This run uses the ASAP7 PDK with modified .lib files. The gates' delay, capacitance and power values were changed, so the results differ from those of the original ASAP7. The other PDK files (.lef, .gds, wire RC) are unchanged.

<file path="src/rtl/fifo_wr_arbiter_if.sv">
`timescale 1ns/1ps
`default_nettype none
// ============================================================================
// Module   : fifo_wr_arbiter_if
// Purpose  : Bundle of the two requester write ports, the FIFO write port and
//            the arbiter status outputs.
//            master : requester/FIFO side (drives req/last/data/fifo_full)
//            slave  : arbiter side (drives acks, FIFO write and status)
// Revision : 1.0 - initial release
// ============================================================================
interface fifo_wr_arbiter_if #(
   parameter int DATA_WIDTH = 8
);

   // Requester 0
   logic                  req0;
   logic                  last0;
   logic [DATA_WIDTH-1:0] data0;
   logic                  ack0;

   // Requester 1
   logic                  req1;
   logic                  last1;
   logic [DATA_WIDTH-1:0] data1;
   logic                  ack1;

   // FIFO write side
   logic                  fifo_wr;
   logic [DATA_WIDTH-1:0] fifo_wdata;
   logic                  fifo_full;

   // Status
   logic                  busy;
   logic                  timeout_err;

   modport master (
      output req0, last0, data0,
      output req1, last1, data1,
      output fifo_full,
      input  ack0, ack1,
      input  fifo_wr, fifo_wdata,
      input  busy, timeout_err
   );

   modport slave (
      input  req0, last0, data0,
      input  req1, last1, data1,
      input  fifo_full,
      output ack0, ack1,
      output fifo_wr, fifo_wdata,
      output busy, timeout_err
   );

endinterface

`default_nettype wire

</file>
<file path="src/rtl/fifo_wr_arbiter.sv">
`timescale 1ns/1ps
`default_nettype none
// ============================================================================
// Module   : fifo_wr_arbiter
// Purpose  : Two-port packet arbiter feeding a single FIFO write port.
//            A grant is held for a whole packet (until an accepted word with
//            last=1) so packets never interleave. Ties from IDLE go to the
//            port not granted most recently. A granted port that stays idle
//            for TIMEOUT consecutive cycles loses its grant and timeout_err
//            pulses for one cycle.
//            Optional macro FIFO_ARB_CNT_EN adds per-port completed-packet
//            counters pkt_cnt0/pkt_cnt1.
// Revision : 1.0 - initial release
// ============================================================================
module fifo_wr_arbiter #(
   parameter int DATA_WIDTH = 8,
   parameter int TIMEOUT    = 15
) (
   input  wire logic        clk,
   input  wire logic        reset,
   fifo_wr_arbiter_if.slave bus
`ifdef FIFO_ARB_CNT_EN
   ,
   output logic [7:0]       pkt_cnt0,
   output logic [7:0]       pkt_cnt1
`endif
);

   // -------------------------------------------------------------------------
   // Types and constants
   // -------------------------------------------------------------------------
   typedef enum logic [1:0] {
      IDLE   = 2'd0,
      GRANT0 = 2'd1,
      GRANT1 = 2'd2
   } state_t;

   // The idle counter fires on the cycle that would bring it to TIMEOUT,
   // so the grant is dropped after exactly TIMEOUT idle cycles.
   localparam logic [7:0] IDLE_LIMIT = 8'(TIMEOUT - 1);

   // -------------------------------------------------------------------------
   // Signals
   // -------------------------------------------------------------------------
   state_t                state;
   state_t                state_nxt;
   logic [7:0]            idle_cnt;
   logic [7:0]            idle_cnt_nxt;
   logic                  last_grant;      // index of port granted most recently
   logic                  last_grant_nxt;
   logic                  timeout_fire;
   logic                  timeout_err_q;
   logic                  ack0_c;
   logic                  ack1_c;
   logic [DATA_WIDTH-1:0] wdata_c;

   // -------------------------------------------------------------------------
   // State register: asynchronous reset parks the FSM in IDLE, which by
   // itself forces every combinational output to zero.
   // -------------------------------------------------------------------------
   always_ff @(posedge clk or negedge reset) begin
      if (!reset) begin
         state <= IDLE;
      end else begin
         state <= state_nxt;
      end
   end

   // -------------------------------------------------------------------------
   // Next state, acks, write data mux, idle counter and fairness bookkeeping
   // -------------------------------------------------------------------------
   always_comb begin
      state_nxt      = state;
      idle_cnt_nxt   = idle_cnt;
      last_grant_nxt = last_grant;
      timeout_fire   = 1'b0;
      ack0_c         = 1'b0;
      ack1_c         = 1'b0;
      wdata_c        = '0;

      case (state)
         IDLE: begin
            idle_cnt_nxt = '0;
            if (bus.req0 && bus.req1) begin
               // Tie: favour the port that was not served last.
               state_nxt = last_grant ? GRANT0 : GRANT1;
            end else if (bus.req0) begin
               state_nxt = GRANT0;
            end else if (bus.req1) begin
               state_nxt = GRANT1;
            end
         end

         GRANT0: begin
            ack0_c  = bus.req0 && !bus.fifo_full;
            wdata_c = bus.data0;
            if (bus.req0) begin
               // A full-FIFO stall with req held is not idleness.
               idle_cnt_nxt = '0;
               if (ack0_c && bus.last0) begin
                  state_nxt      = IDLE;
                  last_grant_nxt = 1'b0;
               end
            end else if (idle_cnt == IDLE_LIMIT) begin
               timeout_fire   = 1'b1;
               idle_cnt_nxt   = '0;
               state_nxt      = IDLE;
               last_grant_nxt = 1'b0;
            end else begin
               idle_cnt_nxt = idle_cnt + 8'd1;
            end
         end

         GRANT1: begin
            ack1_c  = bus.req1 && !bus.fifo_full;
            wdata_c = bus.data1;
            if (bus.req1) begin
               idle_cnt_nxt = '0;
               if (ack1_c && bus.last1) begin
                  state_nxt      = IDLE;
                  last_grant_nxt = 1'b1;
               end
            end else if (idle_cnt == IDLE_LIMIT) begin
               timeout_fire   = 1'b1;
               idle_cnt_nxt   = '0;
               state_nxt      = IDLE;
               last_grant_nxt = 1'b1;
            end else begin
               idle_cnt_nxt = idle_cnt + 8'd1;
            end
         end

         default: begin
            state_nxt    = IDLE;
            idle_cnt_nxt = '0;
         end
      endcase
   end

   // -------------------------------------------------------------------------
   // Idle counter, most-recent-grant record and registered timeout pulse.
   // Port 1 is recorded as last granted out of reset so port 0 wins the
   // first tie.
   // -------------------------------------------------------------------------
   always_ff @(posedge clk or negedge reset) begin
      if (!reset) begin
         idle_cnt      <= '0;
         last_grant    <= 1'b1;
         timeout_err_q <= 1'b0;
      end else begin
         idle_cnt      <= idle_cnt_nxt;
         last_grant    <= last_grant_nxt;
         timeout_err_q <= timeout_fire;
      end
   end

   // -------------------------------------------------------------------------
   // Outputs
   // -------------------------------------------------------------------------
   assign bus.ack0        = ack0_c;
   assign bus.ack1        = ack1_c;
   assign bus.fifo_wr     = ack0_c | ack1_c;
   assign bus.fifo_wdata  = wdata_c;
   assign bus.busy        = (state != IDLE);
   assign bus.timeout_err = timeout_err_q;

`ifdef FIFO_ARB_CNT_EN
   // -------------------------------------------------------------------------
   // Completed-packet counters: only an accepted last word counts, so a
   // timed-out packet never increments. Natural 8-bit wrap.
   // -------------------------------------------------------------------------
   always_ff @(posedge clk or negedge reset) begin
      if (!reset) begin
         pkt_cnt0 <= 8'd0;
         pkt_cnt1 <= 8'd0;
      end else begin
         if (ack0_c && bus.last0) begin
            pkt_cnt0 <= pkt_cnt0 + 8'd1;
         end
         if (ack1_c && bus.last1) begin
            pkt_cnt1 <= pkt_cnt1 + 8'd1;
         end
      end
   end
`endif

endmodule

`default_nettype wire

</file>
<file path="src/flat_wrapper.sv">
// flat-port wrapper written by rule: the top's interface ports become plain ports
module fifo_wr_arbiter_flat 
#(
   parameter int DATA_WIDTH = 8,
   parameter int TIMEOUT    = 15
)
  (clk, reset, bus_req0, bus_last0, bus_data0, bus_req1, bus_last1, bus_data1, bus_fifo_full, bus_ack0, bus_ack1, bus_fifo_wr, bus_fifo_wdata, bus_busy, bus_timeout_err);
  fifo_wr_arbiter_if #(.DATA_WIDTH(DATA_WIDTH)) bus_i ();
  input  wire logic clk;
  input  wire logic reset;
  input wire logic [$bits(bus_i.req0)-1:0] bus_req0;
  input wire logic [$bits(bus_i.last0)-1:0] bus_last0;
  input wire logic [$bits(bus_i.data0)-1:0] bus_data0;
  input wire logic [$bits(bus_i.req1)-1:0] bus_req1;
  input wire logic [$bits(bus_i.last1)-1:0] bus_last1;
  input wire logic [$bits(bus_i.data1)-1:0] bus_data1;
  input wire logic [$bits(bus_i.fifo_full)-1:0] bus_fifo_full;
  output wire logic [$bits(bus_i.ack0)-1:0] bus_ack0;
  output wire logic [$bits(bus_i.ack1)-1:0] bus_ack1;
  output wire logic [$bits(bus_i.fifo_wr)-1:0] bus_fifo_wr;
  output wire logic [$bits(bus_i.fifo_wdata)-1:0] bus_fifo_wdata;
  output wire logic [$bits(bus_i.busy)-1:0] bus_busy;
  output wire logic [$bits(bus_i.timeout_err)-1:0] bus_timeout_err;
  assign bus_i.req0 = bus_req0;
  assign bus_i.last0 = bus_last0;
  assign bus_i.data0 = bus_data0;
  assign bus_i.req1 = bus_req1;
  assign bus_i.last1 = bus_last1;
  assign bus_i.data1 = bus_data1;
  assign bus_i.fifo_full = bus_fifo_full;
  assign bus_ack0 = bus_i.ack0;
  assign bus_ack1 = bus_i.ack1;
  assign bus_fifo_wr = bus_i.fifo_wr;
  assign bus_fifo_wdata = bus_i.fifo_wdata;
  assign bus_busy = bus_i.busy;
  assign bus_timeout_err = bus_i.timeout_err;
  fifo_wr_arbiter #(.DATA_WIDTH(DATA_WIDTH), .TIMEOUT(TIMEOUT)) u_core (.clk(clk), .reset(reset), .bus(bus_i));
endmodule
</file>
<file path="config.mk">
export PLATFORM = asap7
export DESIGN_NAME = fifo_wr_arbiter_flat
export DESIGN_NICKNAME = d
export VERILOG_FILES = /design/src/rtl/fifo_wr_arbiter_if.sv /design/src/rtl/fifo_wr_arbiter.sv /design/src/flat_wrapper.sv
export SDC_FILE = /design/constraint.sdc
export NUM_CORES = 1
export LEC_CHECK = 0
export BUFFER_PORTS_ARGS = -buffer_cell BUFx2_ASAP7_75t_R
export CORE_ASPECT_RATIO = 0.7
export CORE_MARGIN = 1
export CORE_UTILIZATION = 45
export CORNER = TC
export DETAILED_ROUTE_END_ITERATION = 12
export PLACE_DENSITY = 0.75
export SLEW_MARGIN = 10
export SYNTH_ARGS = -nofsm -noshare
export SYNTH_HDL_FRONTEND = slang
export SYNTH_SLANG_ARGS = --single-unit
export TC_NLDM_LIB_FILES = /design/modified/asap7sc7p5t_AO_RVT_TT_nldm_211120.lib /design/modified/asap7sc7p5t_INVBUF_RVT_TT_nldm_220122.lib /design/modified/asap7sc7p5t_OA_RVT_TT_nldm_211120.lib /design/modified/asap7sc7p5t_SIMPLE_RVT_TT_nldm_211120.lib /design/modified/asap7sc7p5t_SEQ_RVT_TT_nldm_220123.lib
</file>
<file path="constraint.sdc">
# times in ps, capacitances in fF
create_clock -name clk -period 256 [get_ports clk]
set_clock_uncertainty 5 [all_clocks]
set_input_delay 38.4 -clock clk [delete_from_list [all_inputs] [get_ports clk]]
set_output_delay 38.4 -clock clk [all_outputs]
set_load 5 [all_outputs]
</file>
<file path="asap7_excerpts/config.mk">
# Excerpt of asap7/config.mk
# A value set with ?= is a default, which the design's own settings replace.
export DONT_USE_CELLS          = *x1p*_ASAP7* *xp*_ASAP7*
export DONT_USE_CELLS          += SDF* ICG*
export IO_PLACER_H             ?= M4
export IO_PLACER_V             ?= M5
export PLACE_DENSITY ?= 0.60
export MIN_ROUTING_LAYER       ?= M2
export MIN_CLK_ROUTING_LAYER   ?= M4
export MAX_ROUTING_LAYER       ?= M7
</file>
<file path="asap7_excerpts/tech.lef">
# Excerpt of asap7/lef/asap7_tech_1x_201209.lef
LAYER M1
  TYPE ROUTING ;
  DIRECTION VERTICAL ;
  PITCH 0.036 ;
  WIDTH 0.018 ;
END M1
LAYER M2
  TYPE ROUTING ;
  DIRECTION HORIZONTAL ;
  WIDTH 0.018 ;
  PITCH 0.045 0.036 ;
END M2
LAYER M3
  TYPE ROUTING ;
  DIRECTION VERTICAL ;
  PITCH 0.036 ;
  WIDTH 0.018 ;
END M3
LAYER M4
  TYPE ROUTING ;
  DIRECTION HORIZONTAL ;
  PITCH 0.048 ;
  WIDTH 0.024 ;
END M4
LAYER M5
  TYPE ROUTING ;
  DIRECTION VERTICAL ;
  PITCH 0.048 ;
  WIDTH 0.024 ;
END M5
LAYER M6
  TYPE ROUTING ;
  DIRECTION HORIZONTAL ;
  PITCH 0.064 ;
  WIDTH 0.032 ;
END M6
LAYER M7
  TYPE ROUTING ;
  DIRECTION VERTICAL ;
  PITCH 0.064 ;
  WIDTH 0.032 ;
  TYPE ROUTING ;
  DIRECTION VERTICAL ;
END M7
# Excerpt of asap7/lef/asap7sc7p5t_28_R_1x_220121a.lef
SITE asap7sc7p5t
  CLASS CORE ;
  SIZE 0.054 BY 0.270 ;
END asap7sc7p5t
</file>
<file path="asap7_excerpts/setRC.tcl">
# Excerpt of asap7/setRC.tcl
# Resistance in kohm and capacitance in fF, per um of wire. Final timing uses extracted values instead.
set_layer_rc -layer M2 -resistance 4.62311E-02 -capacitance 1.84542E-01
set_layer_rc -layer M3 -resistance 3.63251E-02 -capacitance 1.53955E-01
set_layer_rc -layer M4 -resistance 2.03083E-02 -capacitance 1.89434E-01
set_layer_rc -layer M5 -resistance 1.93005E-02 -capacitance 1.71593E-01
set_layer_rc -layer M6 -resistance 1.18619E-02 -capacitance 1.76146E-01
set_layer_rc -layer M7 -resistance 1.25311E-02 -capacitance 1.47030E-01
set_wire_rc -signal -resistance 3.23151E-02 -capacitance 1.73323E-01
set_wire_rc -clock -resistance 5.13971E-02 -capacitance 1.44549E-01
</file>
<file path="asap7_excerpts/modified/cells.lib">
/* modified .lib (not the original values) */
/* An excerpt, not the whole library; the values are the modified ones that the flow read. It holds,
   for a selection of cell families, the type with the most total area after synthesis of the first
   run. It also covers part of the worst setup path after layout of the first run. Some of that
   path's arcs have their delay table, with only the index points near the path's slews and loads.
   Further tables are examples, with their first few index points only. Units and nominal
   conditions, the same in each file, are given once. Everything else is left out. */
/* /design/modified/asap7sc7p5t_AO_RVT_TT_nldm_211120.lib (modified) */
library (asap7sc7p5t_AO_RVT_TT_nldm_211120) {
  delay_model : table_lookup;
  capacitive_load_unit (1,ff);
  leakage_power_unit : "1pW";
  time_unit : "1ps";
  voltage_unit : "1V";
  input_threshold_pct_fall : 50;
  input_threshold_pct_rise : 50;
  nom_voltage : 0.7;
  output_threshold_pct_fall : 50;
  output_threshold_pct_rise : 50;
  slew_lower_threshold_pct_fall : 10;
  slew_lower_threshold_pct_rise : 10;
  slew_upper_threshold_pct_fall : 90;
  slew_upper_threshold_pct_rise : 90;
  lu_table_template (delay_template_7x7_x1) {
    variable_1 : input_net_transition;
    variable_2 : total_output_net_capacitance;
  }
  power_lut_template (power_template_7x7_x1) {
    variable_1 : input_transition_time;
    variable_2 : total_output_net_capacitance;
  }
  cell (AO22x1_ASAP7_75t_R) {
    area : 0.13122;
    leakage_power () {
      value : 145.868;
    }
    pin (Y) {
      direction : output;
      function : "(A1 * A2) + (B1 * B2)";
      timing () {
        related_pin : "A1";
        timing_sense : positive_unate;
        timing_type : combinational;
        cell_rise (delay_template_7x7_x1) {
          index_1 ("5, 10");
          index_2 ("0.72, 1.44");
          values ( \
            "17.863, 20.9135", \
            "18.8693, 21.9175" \
          );
        }
      }
      internal_power () {
        related_pin : "B2";
        when : "(!A1 * !A2 * B1)";
        rise_power (power_template_7x7_x1) {
          index_1 ("5, 10");
          index_2 ("0.72, 1.44, 2.88");
          values ( \
            "0.102712, 0.106921, 0.110905", \
            "0.0999108, 0.103691, 0.107763" \
          );
        }
      }
    }
    pin (A1) {
      direction : input;
      capacitance : 0.332225;
    }
    pin (A2) {
      direction : input;
      capacitance : 0.363633;
    }
    pin (B1) {
      direction : input;
      capacitance : 0.353269;
    }
    pin (B2) {
      direction : input;
      capacitance : 0.376863;
    }
  }
}
/* /design/modified/asap7sc7p5t_INVBUF_RVT_TT_nldm_220122.lib (modified) */
library (asap7sc7p5t_INVBUF_RVT_TT_nldm_211120) {
  lu_table_template (delay_template_7x7_x1) {
    variable_1 : input_net_transition;
    variable_2 : total_output_net_capacitance;
  }
  cell (BUFx2_ASAP7_75t_R) {
    area : 0.0729;
    pin (Y) {
      direction : output;
      function : "A";
      timing () {
        related_pin : "A";
        timing_sense : positive_unate;
        timing_type : combinational;
        cell_rise (delay_template_7x7_x1) {
          index_1 ("5, 10");
          index_2 ("1.44, 2.88, 5.76, 11.52");
          values ( \
            "15.9394, 19.0601, 24.6836, 35.4496", \
            "17.6125, 20.6677, 26.3942, 37.0962" \
          );
        }
      }
    }
    pin (A) {
      direction : input;
      capacitance : 0.496879;
    }
  }
  cell (BUFx6f_ASAP7_75t_R) {
    area : 0.1458;
    leakage_power () {
      value : 884.028;
    }
    pin (Y) {
      direction : output;
      function : "A";
    }
    pin (A) {
      direction : input;
      capacitance : 1.11867;
    }
  }
  cell (INVx1_ASAP7_75t_R) {
    area : 0.04374;
    leakage_power () {
      value : 86.4584;
    }
    pin (Y) {
      direction : output;
      function : "!A";
      timing () {
        related_pin : "A";
        timing_sense : negative_unate;
        timing_type : combinational;
        cell_rise (delay_template_7x7_x1) {
          index_1 ("10, 20, 40");
          index_2 ("0.72, 1.44, 2.88");
          values ( \
            "4.61066, 6.15643, 9.17584", \
            "6.1444, 8.09236, 11.2172", \
            "8.31565, 10.9703, 14.9651" \
          );
        }
      }
    }
    pin (A) {
      direction : input;
      capacitance : 0.731515;
    }
  }
}
/* /design/modified/asap7sc7p5t_OA_RVT_TT_nldm_211120.lib (modified) */
library (asap7sc7p5t_OA_RVT_TT_nldm_211120) {
  lu_table_template (delay_template_7x7_x1) {
    variable_1 : input_net_transition;
    variable_2 : total_output_net_capacitance;
  }
  cell (OA211x2_ASAP7_75t_R) {
    area : 0.11664;
    leakage_power () {
      value : 343.828;
    }
    pin (Y) {
      direction : output;
      function : "(A1 * B * C) + (A2 * B * C)";
      timing () {
        related_pin : "A1";
        timing_sense : positive_unate;
        timing_type : combinational;
        cell_rise (delay_template_7x7_x1) {
          index_1 ("5, 10");
          index_2 ("1.44, 2.88, 5.76");
          values ( \
            "17.1925, 19.9286, 24.4968", \
            "18.1133, 20.8528, 25.4156" \
          );
        }
      }
    }
    pin (A1) {
      direction : input;
      capacitance : 0.605234;
    }
    pin (A2) {
      direction : input;
      capacitance : 0.640966;
    }
    pin (B) {
      direction : input;
      capacitance : 0.488327;
    }
    pin (C) {
      direction : input;
      capacitance : 0.501523;
    }
  }
}
/* /design/modified/asap7sc7p5t_SIMPLE_RVT_TT_nldm_211120.lib (modified) */
library (asap7sc7p5t_SIMPLE_RVT_TT_nldm_211120) {
  lu_table_template (delay_template_7x7_x1) {
    variable_1 : input_net_transition;
    variable_2 : total_output_net_capacitance;
  }
  power_lut_template (power_template_7x7_x1) {
    variable_1 : input_transition_time;
    variable_2 : total_output_net_capacitance;
  }
  cell (AND2x2_ASAP7_75t_R) {
    area : 0.08748;
    leakage_power () {
      value : 280.1;
    }
    pin (Y) {
      direction : output;
      function : "(A * B)";
      timing () {
        related_pin : "B";
        timing_sense : positive_unate;
        timing_type : combinational;
        cell_rise (delay_template_7x7_x1) {
          index_1 ("10, 20, 40");
          index_2 ("1.44, 2.88, 5.76");
          values ( \
            "18.3065, 21.4432, 26.8986", \
            "20.9584, 24.0719, 29.5435", \
            "25.3915, 28.5812, 34.1157" \
          );
        }
      }
      internal_power () {
        related_pin : "B";
        rise_power (power_template_7x7_x1) {
          index_1 ("5, 10");
          index_2 ("1.44, 2.88");
          values ( \
            "0.28891, 0.30199", \
            "0.28333, 0.296266" \
          );
        }
      }
    }
    pin (A) {
      direction : input;
      capacitance : 0.507492;
    }
    pin (B) {
      direction : input;
      capacitance : 0.552638;
    }
  }
  cell (NAND2x1_ASAP7_75t_R) {
    area : 0.08748;
    leakage_power () {
      value : 127.73;
    }
    pin (Y) {
      direction : output;
      function : "(!A) + (!B)";
      timing () {
        related_pin : "A";
        timing_sense : negative_unate;
        timing_type : combinational;
        cell_rise (delay_template_7x7_x1) {
          index_1 ("5, 10, 20");
          index_2 ("0.72, 1.44");
          values ( \
            "6.95266, 8.93867", \
            "8.10197, 10.1532", \
            "10.553, 12.5655" \
          );
        }
      }
    }
    pin (A) {
      direction : input;
      capacitance : 0.851557;
    }
    pin (B) {
      direction : input;
      capacitance : 0.851685;
    }
  }
  cell (NOR2x1_ASAP7_75t_R) {
    area : 0.08748;
    leakage_power () {
      value : 128.839;
    }
    pin (Y) {
      direction : output;
      function : "(!A * !B)";
      timing () {
        related_pin : "A";
        timing_sense : negative_unate;
        timing_type : combinational;
        cell_rise (delay_template_7x7_x1) {
          index_1 ("5, 10, 20");
          index_2 ("0.72, 1.44");
          values ( \
            "4.93795, 6.43068", \
            "5.73794, 7.24246", \
            "7.00809, 8.68223" \
          );
        }
      }
    }
    pin (A) {
      direction : input;
      capacitance : 1.16158;
    }
    pin (B) {
      direction : input;
      capacitance : 1.17993;
    }
  }
  cell (OR2x2_ASAP7_75t_R) {
    area : 0.08748;
    pin (Y) {
      direction : output;
      function : "(A) + (B)";
      timing () {
        related_pin : "A";
        timing_sense : positive_unate;
        timing_type : combinational;
        cell_rise (delay_template_7x7_x1) {
          index_1 ("5, 10, 20");
          index_2 ("1.44, 2.88");
          values ( \
            "13.6438, 16.1316", \
            "14.9447, 17.4443", \
            "17.4279, 19.8952" \
          );
        }
      }
    }
    pin (A) {
      direction : input;
      capacitance : 0.557389;
    }
    pin (B) {
      direction : input;
      capacitance : 0.57284;
    }
  }
  cell (OR3x1_ASAP7_75t_R) {
    area : 0.08748;
    leakage_power () {
      value : 117.556;
    }
    pin (Y) {
      direction : output;
      function : "(A) + (B) + (C)";
    }
    pin (A) {
      direction : input;
      capacitance : 0.65066;
    }
    pin (B) {
      direction : input;
      capacitance : 0.608368;
    }
    pin (C) {
      direction : input;
      capacitance : 0.608683;
    }
  }
  cell (TIEHIx1_ASAP7_75t_R) {
    area : 0.04374;
    leakage_power () {
      value : 1.11358;
    }
    pin (H) {
      direction : output;
      function : "1";
    }
  }
  cell (XOR2x2_ASAP7_75t_R) {
    area : 0.16038;
    leakage_power () {
      value : 524.056;
    }
    pin (Y) {
      direction : output;
      function : "(A * !B) + (!A * B)";
      timing () {
        related_pin : "A";
        timing_sense : positive_unate;
        timing_type : combinational;
        when : "!B";
        cell_rise (delay_template_7x7_x1) {
          index_1 ("5, 10");
          index_2 ("1.44, 2.88, 5.76");
          values ( \
            "14.3343, 16.7654, 20.9318", \
            "15.085, 17.5144, 21.6807" \
          );
        }
      }
    }
    pin (A) {
      direction : input;
      capacitance : 0.837962;
    }
    pin (B) {
      direction : input;
      capacitance : 0.884548;
    }
  }
}
/* /design/modified/asap7sc7p5t_SEQ_RVT_TT_nldm_220123.lib (modified) */
library (asap7sc7p5t_SEQ_RVT_TT_nldm_220123) {
  lu_table_template (delay_template_7x7) {
    variable_1 : input_net_transition;
    variable_2 : total_output_net_capacitance;
  }
  power_lut_template (passive_power_template_7x1) {
    variable_1 : input_transition_time;
  }
  cell (DFFASRHQNx1_ASAP7_75t_R) {
    area : 0.37908;
    leakage_power () {
      value : 386.664;
    }
    pin (QN) {
      direction : output;
      function : "IQN";
      timing () {
        related_pin : "CLK";
        timing_sense : non_unate;
        timing_type : rising_edge;
        cell_fall (delay_template_7x7) {
          index_1 ("10, 20");
          index_2 ("2.88, 5.76");
          values ( \
            "42.7461, 51.0722", \
            "44.8298, 53.1574" \
          );
        }
      }
    }
    pin (CLK) {
      direction : input;
      capacitance : 0.462899;
      internal_power () {
        when : "(!D * !RESETN * !SETN * !QN)";
        rise_power (passive_power_template_7x1) {
          index_1 ("5, 10, 20");
          values ( \
            "0.451254, 0.446343, 0.438095" \
          );
        }
      }
    }
    pin (D) {
      direction : input;
      capacitance : 0.561679;
    }
    pin (RESETN) {
      direction : input;
      capacitance : 0.73979;
    }
    pin (SETN) {
      direction : input;
      capacitance : 1.07945;
    }
    ff (IQN,IQNN) {
      clear : "!SETN";
      clocked_on : "CLK";
      next_state : "!D";
      preset : "!RESETN";
    }
  }
}
</file>
# results with the modified .lib
**The excerpt's cells in the synthesized netlist of the first run**

Instances and area:

| library cell | number | total area (µm²) |
|---|---|---|
| DFFASRHQNx1 | 12 | 4.549 |
| AO22x1 | 8 | 1.050 |
| AND2x2 | 7 | 0.612 |
| NAND2x1 | 7 | 0.612 |
| OR3x1 | 7 | 0.612 |
| INVx1 | 8 | 0.350 |
| NOR2x1 | 4 | 0.350 |
| XOR2x2 | 2 | 0.321 |
| OR2x2 | 3 | 0.262 |
| OA211x2 | 2 | 0.233 |
| BUFx6f | 1 | 0.146 |
| BUFx2 | 1 | 0.073 |
| TIEHIx1 | 1 | 0.044 |
| other types (10) | 20 | 2.274 |
| total | 83 | 11.489 |

**Cell delays on the worst setup path of the routed design of the first run**

Extracted parasitics: loads include the wires, and delays are computed at the effective capacitance, not at the whole load.

- Kind: flip-flop to output port
- Clock arrival at the launching flip-flop: 36.6 ps

Arc by arc:

| library cell | arc | transitions | input wire delay (ps) | input transition (ps) | load capacitance (fF) | arc delay (ps) |
|---|---|---|---|---|---|---|
| DFFASRHQNx1 | CLK to QN | rise to fall | 0.0 | 18.5 | 5.26 | 50.9 |
| INVx1 | A to Y | fall to rise | 1.0 | 35.1 | 2.70 | 13.4 |
| AND2x2 | B to Y | rise to rise | 0.3 | 16.9 | 4.98 | 27.0 |
| AND3x1 | C to Y | rise to rise | 0.3 | 24.5 | 1.20 | 25.4 |
| OR2x2 | A to Y | rise to rise | 0.1 | 14.7 | 0.51 | 14.5 |
| BUFx2 | A to Y | rise to rise | 0.0 | 5.3 | 5.30 | 23.6 |

- Arrival: 193.6 ps
- Data required time: 212.6 ps
- Path slack: 19.0 ps

# results with the modified .lib
==> results of run 1 <==
==> per-layer routing <==
metal	part of all wire, %	GRT usage, %	up-vias
M5	9.7	4.10	0
M4	11	3.32	26
M3	46	12.8	58
M6	0	0	0
M1	-	-	373
M7	0	0	-
M2	33	11.0	470
==> final cells by class <==
cell class,instances,share of cell area (%)
flip-flops and latches,12,29.5
multi-input cells,60,41.1
repair buffers,35,16.6
clock buffers,3,1.42
inverters,8,2.27
tie cells,12,3.41
well taps,30,5.68
==> synth_stat cells <==
cell type	count	area, µm²
OR2x2	3	0.262
OA211x2	2	0.233
BUFx6f	1	0.146
NOR2x1	4	0.350
AND5x2	1	0.292
TIEHIx1	1	0.0437
OR4x2	1	0.117
AND2x2	7	0.612
OA21x2	1	0.102
OR3x1	7	0.612
AND3x1	7	0.612
BUFx2	1	0.0729
XOR2x2	2	0.321
AO21x1	3	0.262
OAI21x1	1	0.117
AO22x1	8	1.05
INVx1	8	0.350
AND2x4	1	0.146
OR5x1	2	0.233
NOR3x1	1	0.160
DFFASRHQNx1	12	4.55
AOI21x1	2	0.233
NAND2x1	7	0.612
==> how the worst max path moves through the flow <==
stage                             end  slack, ps  depth (start not counted)
finish                    bus_fifo_wr         19                          5
global placement    u_core.last_grant         56                          5
global route              bus_fifo_wr         12                          5
CTS                       bus_fifo_wr         19                          5
floorplan           u_core.last_grant         60                          6
detailed placement  u_core.last_grant         53                          5
==> kinds of logic after synthesis <==
kind of cell,count (synthesis),share of synthesized area [%]
buf+inv,10,4.95
flops,12,39.6
compound gates,17,17.4
simple gates,41,34.9
xor+xnor,2,2.79
other cells,1,0.381
==> worst max-delay path, cell delays in order (launching register included) <==
cell and delay [ps]:
DFFASRHQNx1 51, INVx1 13, AND2x2 27, AND3x1 25, OR2x2 15, BUFx2 24
==> stage by stage <==
| step | setup slack (ps) | power, mW |
|---|---|---|
| after floorplan | 59.9 | 0.248 |
| final | 19.0 | 0.309 |
| after CTS | 18.9 | 0.311 |
| after detailed placement | 52.9 | 0.282 |
| after global placement | 55.9 | 0.280 |
| after global routing | 12.2 | 0.320 |
==> power by group <==
group | switching [mW] | total [mW] | leakage, nW | internal [mW]
sequential | 0.0157 | 0.102 | 2.38 | 0.0863
combinational | 0.0890 | 0.177 | 15.7 | 0.0882
clock | 0.0162 | 0.0295 | 0.442 | 0.0133
total | 0.121 | 0.309 | 18.5 | 0.188
==> cells in the final DEF, fill, tap and decap left out, drive strengths merged <==
cell type	n
INV	8
NAND2	7
AND3	7
NOR3	1
BUF	38
AO22	8
AND5	1
AO21	3
OR5	2
OR4	1
XOR2	2
OA211	2
OAI21	1
OR2	3
OA21	1
NOR2	4
AOI21	2
TIEHI	12
DFFASRHQN	12
AND2	8
OR3	7
==> sequential cells by signal (all words and copies together) (netlist names) <==
name	cells
u_core.bus.timeout_err	1
u_core.last_grant	1
u_core.state	2
u_core.idle_cnt	8
==> flow_summary.yaml, run 1 <==
status:
  status: "completed"
worst_hold_path:
  hold_class: "primary input to async pin"
final_layout:
  finalNonFillerCells: 160
  multi_input_area_um2: 6.33
  syn_to_final_growth_pct: 34.0
  final_util_pct: 63.4
  fill_cells: 150
  drive_above_1_share_pct: 43.1
  design_area_um2: 15.4
  antennaDiodeCount: 0
  fin_nets: 155
  regArea_um2: 4.55
clock_network:
  clk_pin_slew_worst_paths_ps: 19
  cts.sinks: 12
  cts_resized: 0
  cts_buffers: 3
  cts_tree: "done"
  ctsHoldBuffers: 0
  ctsHtreeMaxLevel: 1
  cts_setup_buffers: 0
  clockBufferDepth: 2
  root_buffer: "BUFx2"
  insertion_delay_ps: 37
setup_path:
  endpoint_kind: "primary output"
  path_max_fanout: 10
  crit_start: "u_core.state[0]"
  critPathKind: "register to primary output"
  reg2reg_depth: 5
  worst-endpoint-arrival_ps: 194
  r2r-start: "u_core.idle_cnt[0]"
  start_kind: "register"
  r2r_slack_ps: 50
  worstPathRequired_ps: 213
  r2r_end: "u_core.last_grant"
routing:
  viasPerCell: 5.79
  drtIter0Drc: 6
  via_count: 927
  drt-m2-wl_um: 78
  first_pass_iters: 2
  routed-wl-m3_um: 108
  drc: 0
  post_drt_wl_per_cell_um: 1.48
  route.m4.wl_um: 26
  antenna_left: 0
  wl_um: 236
global_route:
  grt.total_usage_pct: 6.26
  grt_max_degree: 13
  grt_overflow: 0
  grt_pass1_wl_um: 383
  first_global_vias: 982
placed_design:
  placed_area_um2: 15.2
  io_buffers: 35
  post-dp-hpwl_um: 199
  place_congestion: 0.513
  dp_cells: 157
sta:
  worstMarginPinSlew_ps: 64.8
  whs_ps: 5.74
  hold_violations: 0
  rsz0062_at_grt: "no"
  post-route-period-util_pct: 92.6
  setup_viol: 0
  tns_ps: 0
  fmax_ghz: 4.22
  fin_crit_ps: 237
  drv_slew: 0
  max-slew-margin-rel_pct: 79.8
floorplan:
  io_pins: 36
  die_h_um: 6.23
  placementRows: 15
  chipWidth_um: 8.04
  core_um2: 24.3
  die_area_um2: 50.1
  start_util_pct: 47.3
flow_run:
  drv_cap: 0
synth:
  syn_avg_cell_area_um2: 0.138
  synth-seq-cells: 12
  synth_area_um2: 11.5
  synth-seq-area-share_pct: 39.6
  synth_cells: 83
  synth_cell_types: 23
  yosysWarnings: 1
power_and_ir_drop:
  powerDensity_nw_per_um2: 20100
  max-vdd-ir-drop_v: 0.00343
  p_leak_nw: 18.5
Power figures use the tool's default switching activity.
==> run 2: changes to the inputs <==
CELL_PAD_IN_SITES_DETAIL_PLACEMENT = 2   (was default)
CELL_PAD_IN_SITES_GLOBAL_PLACEMENT = 2   (was default)
CORE_UTILIZATION = 30   (was 45)
PLACE_DENSITY = default   (was 0.75)
PLACE_DENSITY_LB_ADDON = 0.1   (was default)
# results with the modified .lib
==> flow_summary.yaml, run 2 (synthesized netlist as in run 1, its figures left out) <==
sta:
  setup_viol: 0
  drv_slew: 0
  hold_violations: 0
  whs_ps: 5.25
  worstMarginPinSlew_ps: 66.5
  rsz0062_at_grt: "no"
  fmax_ghz: 4.24
  tns_ps: 0
  fin_crit_ps: 236
  max-slew-margin-rel_pct: 79.2
  post-route-period-util_pct: 92.1
routing:
  via_count: 944
  routed-wl-m3_um: 122
  wl_um: 284
  route.m4.wl_um: 34
  viasPerCell: 5.69
  post_drt_wl_per_cell_um: 1.71
  first_pass_iters: 2
  drc: 0
  antenna_left: 0
  drt-m2-wl_um: 112
  drtIter0Drc: 5
setup_path:
  endpoint: "bus_fifo_wr"
  critPathKind: "register to primary output"
  start_kind: "register"
  slowest_delay_ps: 51
  crit_family: "simple AND/OR/NAND/NOR gates"
  r2r_slack_ps: 50
  path_depth: 5
  cp_cell_sequence: "INVx1, AND2x2, AND3x1, OR2x2, BUFx2"
  crit_buf_inv: 2
  reg2reg_depth: 5
  endpoint_kind: "primary output"
  crit_slowest_cell: "DFFASRHQNx1"
  r2r_end: "u_core.last_grant"
  r2r-start: "u_core.idle_cnt[0]"
  worstPathRequired_ps: 213
  path_max_fanout: 10
  crit_start: "u_core.state[0]"
  worst-endpoint-arrival_ps: 192
final_layout:
  final_util_pct: 43.6
  largest_reg_flops: 8
  finalNonFillerCells: 166
  final_cell_mix: "38 x BUFx2, 12 x DFFASRHQNx1, 12 x TIEHIx1, 8 x INVx1, 8 x AO22x1"
  fin_nets: 155
  largestRegisters: "u_core.idle_cnt: 8 flops, u_core.state: 2 flops"
  drive_above_1_share_pct: 43.1
  fill_cells: 245
  mostFrequentLayoutCell: "BUFx2"
  antennaDiodeCount: 0
  top_register: "u_core.idle_cnt"
  syn_to_final_growth_pct: 35.5
  design_area_um2: 15.6
power_and_ir_drop:
  powerDensity_nw_per_um2: 20000
  max-vdd-ir-drop_v: 0.00401
  p_leak_nw: 18.5
worst_hold_path:
  hold_class: "primary input to async pin"
floorplan:
  die_area_um2: 67.4
  chipWidth_um: 9.40
  core_um2: 35.7
  start_util_pct: 32.2
  placementRows: 18
  io_pins: 36
  die_h_um: 7.18
placed_design:
  placed_area_um2: 15.4
  dp_cells: 163
  place_congestion: 0.532
  io_buffers: 35
  post-dp-hpwl_um: 240
global_route:
  grt_max_degree: 13
  grt.total_usage_pct: 5.54
  first_global_vias: 996
  grt_pass1_wl_um: 459
  grt_overflow: 0
clock_network:
  cts.sinks: 12
  clockBufferDepth: 2
  root_buffer: "BUFx2"
  clk_pin_slew_worst_paths_ps: 19
  cts_setup_buffers: 0
  cts_tree: "done"
  cts_resized: 0
  ctsHtreeMaxLevel: 1
  cts_buffers: 3
  insertion_delay_ps: 37
  ctsHoldBuffers: 0
status:
  status: "completed"
flow_run:
  drv_cap: 0
run 2: cell counts in the layout (fill, tap and decap cells not counted):
No cell type changed its count.
run 2: worst register-to-register path, stage delays in order (launching register included):
cell,delay [ps]
DFFASRHQNx1,52
AND2x4,21
AND5x2,39
AOI21x1,26
OR5x1,37
OA211x2,23
run 2: per-stage QoR:
| stage | power [mW] | setup slack (ps) |
|---|---|---|
| floorplan | 0.248 | 59.9 |
| global placement | 0.282 | 54.5 |
| detailed placement | 0.284 | 51.0 |
| CTS | 0.313 | 18.2 |
| global route | 0.322 | 9.05 |
| finish | 0.311 | 20.4 |
run 2: cell type report:
class                      instances  area, µm²  share of cell area (%)
clock buffer                       3      0.219                    1.40
inverter                           8      0.350                    2.25
multi-input combinational         60       6.33                    40.6
sequential                        12       4.55                    29.2
tap                               36       1.05                    6.74
tie                               12      0.525                    3.37
timing repair buffer              35       2.55                    16.4
run 2: how the worst min path moves through the flow:
| stage | from | endpoint | slack, ps | cells after the start |
|---|---|---|---|---|
| after CTS | reset | u_core.idle_cnt[2] | 5 | 1 |
| after detailed placement | u_core.idle_cnt[5] | u_core.idle_cnt[5] | 44 | 2 |
| after floorplan | reset | u_core.last_grant | 17 | 0 |
| after global placement | u_core.idle_cnt[5] | u_core.idle_cnt[5] | 44 | 2 |
| final | reset | u_core.idle_cnt[2] | 5 | 1 |
| after global routing | reset | u_core.idle_cnt[2] | 5 | 1 |
run 2: routing by layer:
layer / vias to the layer above / share of wire, % / global-route usage [%]
M2: 492 / 39 / 11.1
M3: 56 / 43 / 10.0
M7: - / 0 / 0
M4: 23 / 12 / 4.36
M5: 0 / 4.9 / 1.92
M6: 0 / 0 / 0
M1: 373 / - / -
run 2: report_power, final:
| group | internal, mW | total [mW] | switching [mW] |
|---|---|---|---|
| Combinational | 0.0883 | 0.179 | 0.0906 |
| Sequential | 0.0862 | 0.102 | 0.0157 |
| Clock | 0.0134 | 0.0304 | 0.0170 |
